[src/rtl/trace_buffer.sv]
// trace_buffer: armed instruction trace capture with pc trigger, post-trigger window and readout.
// Optional simulation display of each capture when TRACE_DISPLAY_EN is defined.
package constants_pkg;
    typedef enum logic [2:0] {
        FETCH_START,
        FETCH_END,
        DECODE,
        EXECUTE,
        MEMORY,
        WRITEBACK
    } ExecutionStage;
endpackage

module trace_buffer #(
    parameter int DATA_W = 8,
    parameter int ADDR_W = 8,
    parameter int DEPTH  = 16,
    parameter int POST_W = $clog2(DEPTH) + 1
) (
    input  logic                            clk,
    input  logic                            reset_n,
    input  constants_pkg::ExecutionStage    state,
    input  logic [ADDR_W-1:0]               pc,
    input  logic                            reg_we,
    input  logic [2:0]                      reg_waddr,
    input  logic [DATA_W-1:0]               reg_wdata,
    input  logic                            arm,
    input  logic                            trig_en,
    input  logic [ADDR_W-1:0]               trig_pc,
    input  logic [POST_W-1:0]               post_count,
    output logic                            rd_valid,
    input  logic                            rd_ready,
    output logic [ADDR_W+DATA_W+3:0]        rd_data,
    output logic [1:0]                      mode,
    output logic [POST_W-1:0]               count,
    output logic                            wrapped
);
    localparam int PTR_W = $clog2(DEPTH);
    localparam int ENT_W = ADDR_W + DATA_W + 4;

    typedef enum logic [1:0] {IDLE, ARMED, POST, FROZEN} mode_t;

    mode_t              mode_q, mode_d;
    logic [PTR_W-1:0]   wr_ptr, wr_ptr_d, rd_ptr, rd_ptr_d;
    logic [POST_W-1:0]  count_d, remaining, remaining_d;
    logic               wrapped_d;
    logic [DATA_W+3:0]  trk, trk_d;
    logic [ENT_W-1:0]   mem [DEPTH];
    logic [ENT_W-1:0]   entry;
    logic               capture, trigger, pop, full;

    // a write on the capture cycle takes precedence over the latched tracker
    assign entry   = {pc, reg_we ? {1'b1, reg_waddr, reg_wdata} : trk};
    assign capture = !arm && (mode_q == ARMED || mode_q == POST) && state == constants_pkg::FETCH_END;
    assign trigger = capture && mode_q == ARMED && trig_en && pc == trig_pc;
    assign pop     = !arm && rd_valid && rd_ready;
    assign full    = count == POST_W'(DEPTH);

    always_comb begin
        mode_d      = mode_q;
        count_d     = count;
        wr_ptr_d    = wr_ptr;
        rd_ptr_d    = rd_ptr;
        wrapped_d   = wrapped;
        trk_d       = trk;
        remaining_d = remaining;
        if (arm) begin
            mode_d      = ARMED;
            count_d     = '0;
            wr_ptr_d    = '0;
            rd_ptr_d    = '0;
            wrapped_d   = 1'b0;
            trk_d       = '0;
            remaining_d = '0;
        end else begin
            if (reg_we)
                trk_d = {1'b1, reg_waddr, reg_wdata};
            if (capture) begin
                trk_d    = '0;
                wr_ptr_d = wr_ptr + 1'b1;
                if (full) begin
                    rd_ptr_d  = rd_ptr + 1'b1;
                    wrapped_d = 1'b1;
                end else begin
                    count_d = count + 1'b1;
                end
            end
            if (trigger) begin
                mode_d      = post_count == '0 ? FROZEN : POST;
                remaining_d = post_count;
            end
            if (capture && mode_q == POST) begin
                remaining_d = remaining - 1'b1;
                mode_d      = remaining == POST_W'(1) ? FROZEN : POST;
            end
            if (pop) begin
                rd_ptr_d = rd_ptr + 1'b1;
                count_d  = count - 1'b1;
            end
        end
    end

    always_ff @(posedge clk or negedge reset_n) begin
        if (!reset_n) begin
            mode_q    <= IDLE;
            count     <= '0;
            wr_ptr    <= '0;
            rd_ptr    <= '0;
            wrapped   <= 1'b0;
            trk       <= '0;
            remaining <= '0;
        end else begin
            mode_q    <= mode_d;
            count     <= count_d;
            wr_ptr    <= wr_ptr_d;
            rd_ptr    <= rd_ptr_d;
            wrapped   <= wrapped_d;
            trk       <= trk_d;
            remaining <= remaining_d;
        end
    end

    always_ff @(posedge clk) begin
        if (capture)
            mem[wr_ptr] <= entry;
    end

    assign mode     = mode_q;
    assign rd_valid = mode_q == FROZEN && count != '0;
    assign rd_data  = count != '0 ? mem[rd_ptr] : '0;

`ifdef TRACE_DISPLAY_EN
    always_ff @(posedge clk) begin
        if (capture)
            $display("trace pc=%h waddr=%0d wdata=%h mode=%0d", pc, entry[DATA_W+2:DATA_W], entry[DATA_W-1:0], mode_q);
        if (reset_n && mode_d == FROZEN && mode_q != FROZEN)
            $display("FROZEN count=%0d", count_d);
    end
`else
`endif
endmodule

[config.mk]
export PLATFORM = ihp-sg13g2
export DESIGN_NAME = trace_buffer
export DESIGN_NICKNAME = d
export VERILOG_FILES = /design/src/rtl/trace_buffer.sv
export SDC_FILE = /design/constraint.sdc
export NUM_CORES = 1
export LEC_CHECK = 0
export ABC_AREA = 0
export CAP_MARGIN = 20
export CORE_UTILIZATION = 48
export CTS_BUF_LIST = sg13g2_buf_8 sg13g2_buf_16
export CTS_CLUSTER_SIZE = 7
export DETAILED_ROUTE_END_ITERATION = 12
export DONT_BUFFER_PORTS = 1
export PLACE_DENSITY = 0.68
export RECOVER_POWER = 25
export SYNTH_ARGS = -nofsm -noshare
export SYNTH_HDL_FRONTEND = slang
export SYNTH_SLANG_ARGS = --single-unit
[constraint.sdc]
create_clock -name clk -period 1.55 [get_ports clk]
set_input_delay 0.31 -clock clk [delete_from_list [all_inputs] [get_ports clk]]
set_output_delay 0.31 -clock clk [all_outputs]
set_load 0.01 [all_outputs]
Yosys cells after proc, flatten, opt, wreduce, memory -nomap -nowiden. Memories as Yosys holds them, arrays and structs flattened. Index checks and enable logic that the tools add are counted.

Bits in registers: 33. Latch bits: 0. Memory bits (writable): 320. Bits in read-only memories: 0. Input port bits: 41. Output and inout port bits: 29. Logic and storage cells: 69. Memories kept: 1.

Memory list: mem (depth 16, bits a word 20, read ports 1, clocked after memory_dff 0, wr ports 1, RTL line 48) `logic [ENT_W-1:0] mem [DEPTH];`.

Add/sub/neg operators: 5. $mul: 0. Div/mod/pow operators: 0. $lt $le $gt $ge: 0. Equality and inequality tests: 8. Shifts and indexed selects: 0. Muxes and demuxes: 27. Bitwise logic cells: 0. Reductions and logical operators: 21.

Operator list (number): $mux W12 (3); $mux W5 (7); $mux W4 (6); $mux W20 (1); $sub A5 B1 Y5 const B (2); $logic_and A1 B1 Y1 (9); $reduce_bool A3 Y1 (3); $add A4 B1 Y4 const B (2); $eq A8 B8 Y1 (1); $mux W1 (7); $mux W2 (3); $reduce_and A2 Y1 (3); $add A5 B1 Y5 const B (1); $eq A5 B1 Y1 const B (1); $eq A5 B5 Y1 const B (1); $logic_not A5 Y1 (1); $reduce_bool A5 Y1 (1); $eq A2 B2 Y1 const B (2); $reduce_bool A2 Y1 (2); $eq A3 B1 Y1 const B (1); $ne A3 B3 Y1 const B (1); $eq A2 B1 Y1 const B (1); $logic_not A1 Y1 (1); $logic_or A1 B1 Y1 (1).

Longest topological paths before layout. Gate-level depths: netlist (run 1).

Word-level depth: 10. Gate-level depth with buffers: 10.

Worst setup path before layout (run 1). OpenSTA, ideal clock, no wires.

Path kind: register to output. From: register rd_ptr[2]. To: output port rd_data[4]. Data arrival time: 1.222 ns. Data required time: 1.240 ns. Slack: 0.018 ns. Cell stages (with the launch flop): 6. Path buffers: 2. Path through: dfrbpq_1 -> buf_2 -> buf_1 -> mux4_1 -> mux4_1 -> and2_1.

Longest elaborated chain between the ends: 2.

RTL lines: start, declared (RTL line 44) `logic [PTR_W-1:0] wr_ptr, wr_ptr_d, rd_ptr, rd_ptr_d;`; start signal, assigned (RTL line 116) `rd_ptr <= rd_ptr_d;`; $mem_v2 Z16 W20; $mux W20 (RTL line 130) `assign rd_data = count != '0 ? mem[rd_ptr] : '0;`; end, declared (RTL line 33) `output logic [ADDR_W+DATA_W+3:0] rd_data,`.

Every way passes these cells.

Worst setup path in the final report (run 1).
From: register rd_ptr[0]. To: output port rd_data[13].

The elaborated chain is that of the path after synthesis.

==> impl_metrics.toml, run 1 <==
[outcome]
status = "finished with violations"
violations = "negative setup slack"

[layout]
syn2layout_area_growth_pct = 21.6
fin_area_mm2 = 0.0364
fin_cells = 1773
n_antenna_cell = 0
drive_gt1_share_pct = 11.1
nNetsFinal = 1810

[clock_tree]
clk_path_buf_depth = 3
insertion_delay_ns = 0.33
htreeDepth = 3
cts_sinks = 353
tritoncts = "done"
path_clk_slew_ns = 0.03
cts-root-buf = "buf_8"
numCtsBuffers = 60

[drt]
wl_um = 55900
drc = 0
drtPass1Iterations = 4
detail_route.iter0.violations = 630
postRouteAntennaNets = 0
vias = 10800
wire_per_inst_um = 31.5
vias_per_cell = 6.08
dr_wl_metal4_um = 1100
metal2_length_um = 30300
routed.top_layer = "Metal5"
route.metal3.wl_um = 24400

[sta]
setup_ws_ns = -0.154
max_freq_mhz = 587
drv_fanout = 0
timing.final.crit_period_ns = 1.70
max-slew-margin-rel_pct = 82.5
skew_ns = 0.00927
worstMarginPinSlew_ns = 0.438
setup_viol = 76
rsz0062_at_grt = "yes"
slew_violations = 0
finalSetupTns_ns = -4.23
hold_ws_ns = 0.0315
finalCritPeriodShare_pct = 110
hold_viol = 0

[floorplanning]
die_x_um = 285
die_area_mm2 = 0.0811
die_y_um = 285
ioPinCount = 70
design.core.area_mm2 = 0.0612
num_rows = 65
num_tap_cells = 0
start_util_pct = 48.9

[worst_setup_path]
start_kind = "flop"
r2r_start = "mode[0]"
setup.worst_path.start = "rd_ptr[0]"
cp.required_ns = 1.24
crit_arrival_ns = 1.39
critPathMaxFanout = 8
critPathKind = "flop to primary output"
worstSetupEndpointType = "primary output"

[power_and_ir_drop]
ir_drop_v = 0.0188
powerDensity_mw_per_mm2 = 599
leakage_nw = 1820
power_mw = 21.8

[worst_hold_path]
min_path_type = "primary input to flop"
min_from = "arm"

[synth]
synth_area_leaders = "dfrbpq_1, mux4_1, mux2_1"
synth.largest_area_cell = "dfrbpq_1"
synth-seq-area-share_pct = 57.7
post-synth-top-area-fraction_pct = 57.7
yosys_warnings = 1
synth.distinct_cells = 32
avgSynthCellArea_um2 = 22.6
synth_seq_cells = 353
syn_area_mm2 = 0.0299
syn_inst = 1327

[place]
hpwl_um = 41400
routabilityCongestion = 0.484
portBuffers = 0
dpl_cell_area_mm2 = 0.0330
dp_cells = 1691

[grt]
antenna_found_initial = 0
grt_pass1_vias = 11400
grt_overflow = 0
grt_start_max_net_pins = 34
track_usage_pct = 9.03
grt_pass1_wl_um = 84800

[run]
cap_violations = 0
[Yosys cell counts]
library cell / number
nor2_1: 99
inv_1: 9
nor3_2: 6
a22oi_1: 2
or4_1: 7
tiehi: 1
a21oi_1: 95
buf_8: 6
nor2b_1: 16
xnor2_1: 9
nand3b_1: 1
a21o_1: 4
xor2_1: 10
nor4_2: 1
dfrbpq_1: 353
nor3_1: 3
nand3_1: 8
and3_1: 2
nand2_1: 129
and2_1: 23
buf_1: 129
buf_4: 2
nor4_1: 5
mux4_1: 100
buf_2: 16
o21ai_1: 130
or2_1: 6
mux2_1: 135
and4_1: 1
or3_1: 7
nand2b_1: 7
nand4_1: 5
[sequential cells by signal (all words and copies together), names as in the netlist]
signal	cells
mem	320
trk	12
count	5
remaining	5
rd_ptr	4
wr_ptr	4
mode	2
wrapped	1
[worst max-delay path, cell delays in order, from the launching register on]
cell and delay, ns:
dfrbpq_2 0.22, buf_8 0.12, buf_4 0.15, mux4_1 0.25, mux4_1 0.21, and2_1 0.11
[area by class of cell]
cell class	instances	area, um2
flip-flops and latches	353	17300
tie cells	320	2320
inverters	9	49.0
fillers	2930	24800
repair buffers	214	2630
multi-input cells	811	11400
clock buffers	65	2750
clock inverters	1	10.9
[through the flow]
| stage | utilization (%) | worst slack, ns |
|---|---|---|
| after global routing | 59.5 | -0.239 |
| after global placement | 53.9 | 0.0104 |
| after CTS | 58.9 | -0.196 |
| after detailed placement | 53.9 | -0.0205 |
| after floorplan | - | 0.0176 |
| final | 59.5 | -0.154 |
[power breakdown]
group / internal (mW) / total (mW) / switching [mW]
combinational: 0.315 / 0.657 / 0.341
sequential: 12.7 / 12.7 / 0.0818
clock: 5.64 / 8.43 / 2.79
total: 18.6 / 21.8 / 3.22
[logic make-up after synthesis]
kind of cell	after synthesis	share of synthesized area, %
compound gates	231	7.06
mux	235	20.9
buf+inv	162	4.34
other cells	1	0.0242
flops	353	57.7
xor+xnor	19	0.921
simple gates	326	9.01
[timing repair]
action,in CTS,in global routing
setup endpoints to repair,21,144
setup buffers,4,11
resized for setup,52,46
pin swaps,3,12
hold endpoints to repair,0,2
hold buffers,0,1
[final timing paths]
kind	to	slack [ns]	cells after the start
setup / recovery	rd_data[13]	-0.15	5
hold / removal	mode[1]	0.03	1
setup reg to reg	mem[6][6]	-0.11	9
hold reg to reg	mem[5][10]	0.28	2
max in group asynchronous	rd_ptr[1]	1.43	0
min in group asynchronous	remaining[0]	0.07	0
[cell usage in the layout (no fill, tap or decap), drive strengths merged, types with 9 or more instances in the layout]
| cell | synthesis | routed |
|---|---|---|
| o21ai | 130 | 130 |
| xnor2 | 9 | 9 |
| xor2 | 10 | 10 |
| buf | 153 | 278 |
| mux2 | 135 | 135 |
| nand2 | 129 | 129 |
| dfrbpq | 353 | 353 |
| nor2b | 16 | 16 |
| inv | 9 | 10 |
| nor3 | 9 | 9 |
| tiehi | 1 | 320 |
| a21oi | 95 | 95 |
| nor2 | 99 | 99 |
| and2 | 23 | 23 |
| mux4 | 100 | 100 |
[layer usage]
metal,vias up,GRT usage [%]
Metal3,148,14.4
Metal1,5630,-
Metal4,2,0.264
Metal5,-,0
Metal2,5002,22.1
Note: power is estimated with default switching activity, not from simulation.
==> run 2: changes to the inputs <==
Settings changed: CTS_BUF_LIST sg13g2_buf_8 sg13g2_buf_16 to default, CTS_CLUSTER_SIZE 7 to 8.
==> run 2 against run 1 <==
The run still ends with negative setup slack unresolved; die area did not move; clock power fell by 9.0%; worst setup slack improved by 0.0041 ns.
==> impl_metrics.toml, run 2 (synthesized netlist as in run 1, its figures left out) <==
[place]
dpl_cell_area_mm2 = 0.0330
hpwl_um = 41400
routabilityCongestion = 0.484
portBuffers = 0

[grt]
grt_start_max_net_pins = 34
grt_overflow = 0
antenna_found_initial = 0
grt_pass1_wl_um = 84600
track_usage_pct = 9.00
grt_pass1_vias = 11300

[drt]
postRouteAntennaNets = 0
route.metal3.wl_um = 24400
drc = 0
vias_per_cell = 6.07
wl_um = 55600
detail_route.iter0.violations = 471
dr_wl_metal4_um = 1140
drtPass1Iterations = 6
wire_per_inst_um = 31.4
vias = 10700
metal2_length_um = 30100

[floorplanning]
die_area_mm2 = 0.0811
die_x_um = 285
num_tap_cells = 0
design.core.area_mm2 = 0.0612
die_y_um = 285
start_util_pct = 48.9
num_rows = 65
ioPinCount = 70

[worst_setup_path]
critPathKind = "flop to primary output"
crit_family = "multiplexers"
worstSetupEndpointType = "primary output"
r2r_end = "mem[6][13]"
rrSetupSlack_ns = -0.08
critPathSlowestCell = "mux4_1"
crit_arrival_ns = 1.39
r2r_start = "mode[0]"
r2r_cells = 8
crit_chain = "buf_8, buf_8, mux4_1, mux4_1, and2_2"
cp.required_ns = 1.24
cp_num_buf_inv = 2
critPathMaxFanout = 7
cp_slowest_stage_delay_ns = 0.25
start_kind = "flop"

[sta]
drv_fanout = 0
hold_viol = 0
max-slew-margin-rel_pct = 82.2
slew_violations = 0
setup_viol = 38
rsz0062_at_grt = "yes"
worstMarginPinSlew_ns = 0.446
skew_ns = 0.00842
timing.final.crit_period_ns = 1.70
hold_ws_ns = 0.0381
setup_ws_ns = -0.150
finalCritPeriodShare_pct = 110
max_freq_mhz = 588

[layout]
seqCellArea_mm2 = 0.0173
multi_input_comb_area_mm2 = 0.0114
drive_gt1_share_pct = 10.7
syn2layout_area_growth_pct = 20.1
n_antenna_cell = 0
nNetsFinal = 1805
largest_reg_flops = 320
layout_commonest_cell = "dfrbpq_1"
top_register = "mem"
reg.largest.list = "mem: 320 flops, trk: 12 flops"
fillers = 2950
fin_area_mm2 = 0.0360
final_cell_mix = "dfrbpq_1, tiehi, mux2_1"

[clock_tree]
insertion_delay_ns = 0.33
htreeDepth = 3
path_clk_slew_ns = 0.03
tritoncts = "done"
cts-root-buf = "buf_8"
numCtsBuffers = 54
clk_path_buf_depth = 3
cts_sinks = 353

[power_and_ir_drop]
ir_drop_v = 0.00714
leakage_nw = 1830
powerDensity_mw_per_mm2 = 586

[outcome]
violations = "negative setup slack"
status = "finished with violations"

[run]
cap_violations = 0

[worst_hold_path]
whs_path_depth = 1
min_path_type = "primary input to flop"
hold_path_end = "remaining[1]"
min_from = "arm"
## run 2: report_power, final
part	internal [mW]	switching (mW)
Combinational	0.314	0.341
Clock	5.00	2.68
Sequential	12.7	0.0821
## run 2: cell type report
type	instances	share of cell area (%)
Clock inverter	1	0.0151
Tie cell	320	6.46
Timing Repair Buffer	215	6.95
Inverter	9	0.136
Sequential cell	353	48.1
Clock buffer	58	6.77
Multi-Input combinational cell	811	31.6
## run 2: repair_timing
item                                    4_1_cts  5_1_grt
endpoints found under the setup margin       21      145
gates resized for setup                      56       37
pin swaps                                     4        9
hold buffers                                  0        0
setup buffers                                 4       13
## run 2: stage by stage
step	instances	utilization (%)	worst slack [ns]	total power, mW	setup TNS, ns
floorplan	1646	-	0.0176	13.3	0
global placement	1691	53.9	0.0104	13.5	0
detailed placement	1691	53.9	-0.0205	13.5	-0.0383
CTS	1754	58.5	-0.184	21.1	-2.99
global route	1767	58.8	-0.245	21.5	-17.14
finish	1767	58.8	-0.150	21.1	-2.77
## run 2: worst max path at each step
| stage | from | slack [ns] | cells past startpoint | endpoint |
|---|---|---|---|---|
| after floorplan | rd_ptr[2] | 0.02 | 5 | rd_data[4] |
| after global placement | state[0] | 0.01 | 7 | mem[4][16] |
| after detailed placement | state[0] | -0.02 | 7 | mem[4][7] |
| after CTS | rd_ptr[0] | -0.18 | 5 | rd_data[17] |
| after global routing | rd_ptr[0] | -0.24 | 5 | rd_data[17] |
| final | rd_ptr[0] | -0.15 | 5 | rd_data[1] |
## run 2: per-layer routing
metal	up-vias	part of all wire (%)	track usage [%]
Metal5	-	0.013	0
Metal4	4	2.0	0.275
Metal3	141	44	14.4
Metal2	4958	54	22.0
Metal1	5615	-	-
==> run 3: changes to the inputs <==
Settings changed: CORE_UTILIZATION 48 to 28, PLACE_DENSITY 0.68 to default.
==> run 3 against run 2 <==
The flow still finishes with violations (negative setup slack); die area increased by 62%; core utilization decreased by 25 points; critical path depth increased by 1; count of clock-buffer cells in the layout unchanged; largest cell class unchanged; largest power group unchanged.
==> impl_metrics.toml, run 3 (synthesized netlist as in run 1, its figures left out) <==
[drt]
metal2_length_um = 29500
drtPass1Iterations = 5
postRouteAntennaNets = 0
dr_wl_metal4_um = 935
vias = 10700
vias_per_cell = 6.15
drc = 0
wl_um = 58300
routed.top_layer = "Metal5"
wire_per_inst_um = 33.5
detail_route.iter0.violations = 447
route.metal3.wl_um = 27800

[worst_setup_path]
r2r_start = "mode[1]"
critPathMaxFanout = 8
start_kind = "flop"
crit_arrival_ns = 1.40
cp_slowest_stage_delay_ns = 0.24
cp_num_buf_inv = 3
rrSetupSlack_ns = -0.02
r2r_end = "trk[7]"
crit_chain = "buf_8, buf_16, buf_4, mux4_1, mux4_1, and2_2"
crit_family = "multiplexers"
critPathSlowestCell = "mux4_1"
cp.required_ns = 1.24
crit_top_cell = "mux4_1"
r2r_cells = 6
worstSetupEndpointType = "primary output"
critPathKind = "flop to primary output"

[power_and_ir_drop]
powerDensity_mw_per_mm2 = 597
leakage_nw = 4620
ir_drop_v = 0.0159
power_mw = 21.6

[sta]
hold_viol = 0
rsz0062_at_grt = "yes"
max_freq_mhz = 584
setup_ws_ns = -0.163
hold_ws_ns = 0.0925
setup_viol = 28
drv_fanout = 0
max-slew-margin-rel_pct = 82.8
skew_ns = 0.0100
worstMarginPinSlew_ns = 0.431
slew_violations = 0
finalSetupTns_ns = -2.31
timing.final.crit_period_ns = 1.71
finalCritPeriodShare_pct = 110

[layout]
largest_reg_flops = 320
final_cell_mix = "dfrbpq_1, tiehi, mux2_1"
fin_cells = 1740
drive_gt1_share_pct = 11.2
layout_commonest_cell = "dfrbpq_1"
syn2layout_area_growth_pct = 20.9
nNetsFinal = 1778
reg.largest.list = "mem: 320 flops, trk: 12 flops"
n_antenna_cell = 0
top_register = "mem"

[grt]
grt_pass1_wl_um = 86400
antenna_found_initial = 0
grt_overflow = 0
grt_pass1_vias = 11100
track_usage_pct = 5.72
grt_start_max_net_pins = 34

[worst_hold_path]
min_from = "arm"
min_path_type = "primary input to flop"
hold_path_end = "rd_ptr[1]"
whs_path_depth = 1

[floorplanning]
ioPinCount = 70
die_x_um = 362
design.core.area_mm2 = 0.106
start_util_pct = 28.2
num_rows = 86
die_area_mm2 = 0.131
num_tap_cells = 0
die_y_um = 362

[clock_tree]
clk_path_buf_depth = 3
insertion_delay_ns = 0.28
path_clk_slew_ns = 0.03
numCtsBuffers = 54
cts_sinks = 353
ctsHoldBuffers = 0
htreeDepth = 3
cts-root-buf = "buf_16"
tritoncts = "done"

[place]
portBuffers = 0
hpwl_um = 43300
dp_cells = 1674
dp_slack_ns = 0.0331
routabilityCongestion = 0.488

[outcome]
violations = "negative setup slack"
status = "finished with violations"

[run]
cap_violations = 0
[run 3: cell types whose count changed in the layout (fill, tap and decap cells not counted), sizes merged]
cell	delta
buf	-27
[run 3: power breakdown]
part / switching, mW / internal [mW]
Sequential: 0.0799 / 12.7
Clock: 2.77 / 5.44
Combinational: 0.354 / 0.319
[run 3: stage by stage]
stage / instance area (um2) / utilization [%]
final: 36200 / 34.1
after floorplan: 32300 / -
after global routing: 36200 / 34.1
after detailed placement: 33300 / 31.4
after CTS: 36100 / 34.1
after global placement: 33300 / 31.4
[run 3: worst max path at each step]
stage,startpoint,endpoint,slack (ns),depth (start not counted)
6_report,rd_ptr[0],rd_data[13],-0.16,6
5_1_grt,rd_ptr[0],rd_data[13],-0.25,6
4_1_cts,rd_ptr[0],rd_data[11],-0.21,5
3_5_place_dp,rd_ptr[0],rd_data[18],0.03,5
3_3_place_gp,rd_ptr[0],rd_data[18],0.03,5
2_1_floorplan,rd_ptr[2],rd_data[4],0.02,5
[run 3: routing by layer]
layer | GRT usage [%] | vias to the layer above
Metal5 | 0 | -
Metal4 | 0.0225 | 2
Metal3 | 9.98 | 133
Metal2 | 13.1 | 5008
Metal1 | - | 5554
[run 3: worst reg2reg max path: cells and delay by family, from the launching register on]
kind | cells | stage delay [ns]
xor+xnor | 1 | 0.22
buf+inv | 2 | 0.40
flops | 1 | 0.18
simple gates | 3 | 0.64
[run 3: area by class of cell]
class                           instances  area [um2]
Fill cell                            6528       69900
Clock buffer                           58        2630
Inverter                                9        49.0
Clock inverter                          1        5.44
Sequential cell                       353       17300
Timing Repair Buffer                  188        2540
Tie cell                              320        2320
Multi-Input combinational cell        811       11400
[run 3: timing repair]
item                       in CTS  in global routing
resized for setup              34                 16
hold endpoints to repair        0                  0
cloned                          0                  0
setup buffers                   4                  4
pin swaps                       5                  4
setup endpoints to repair      20                 39
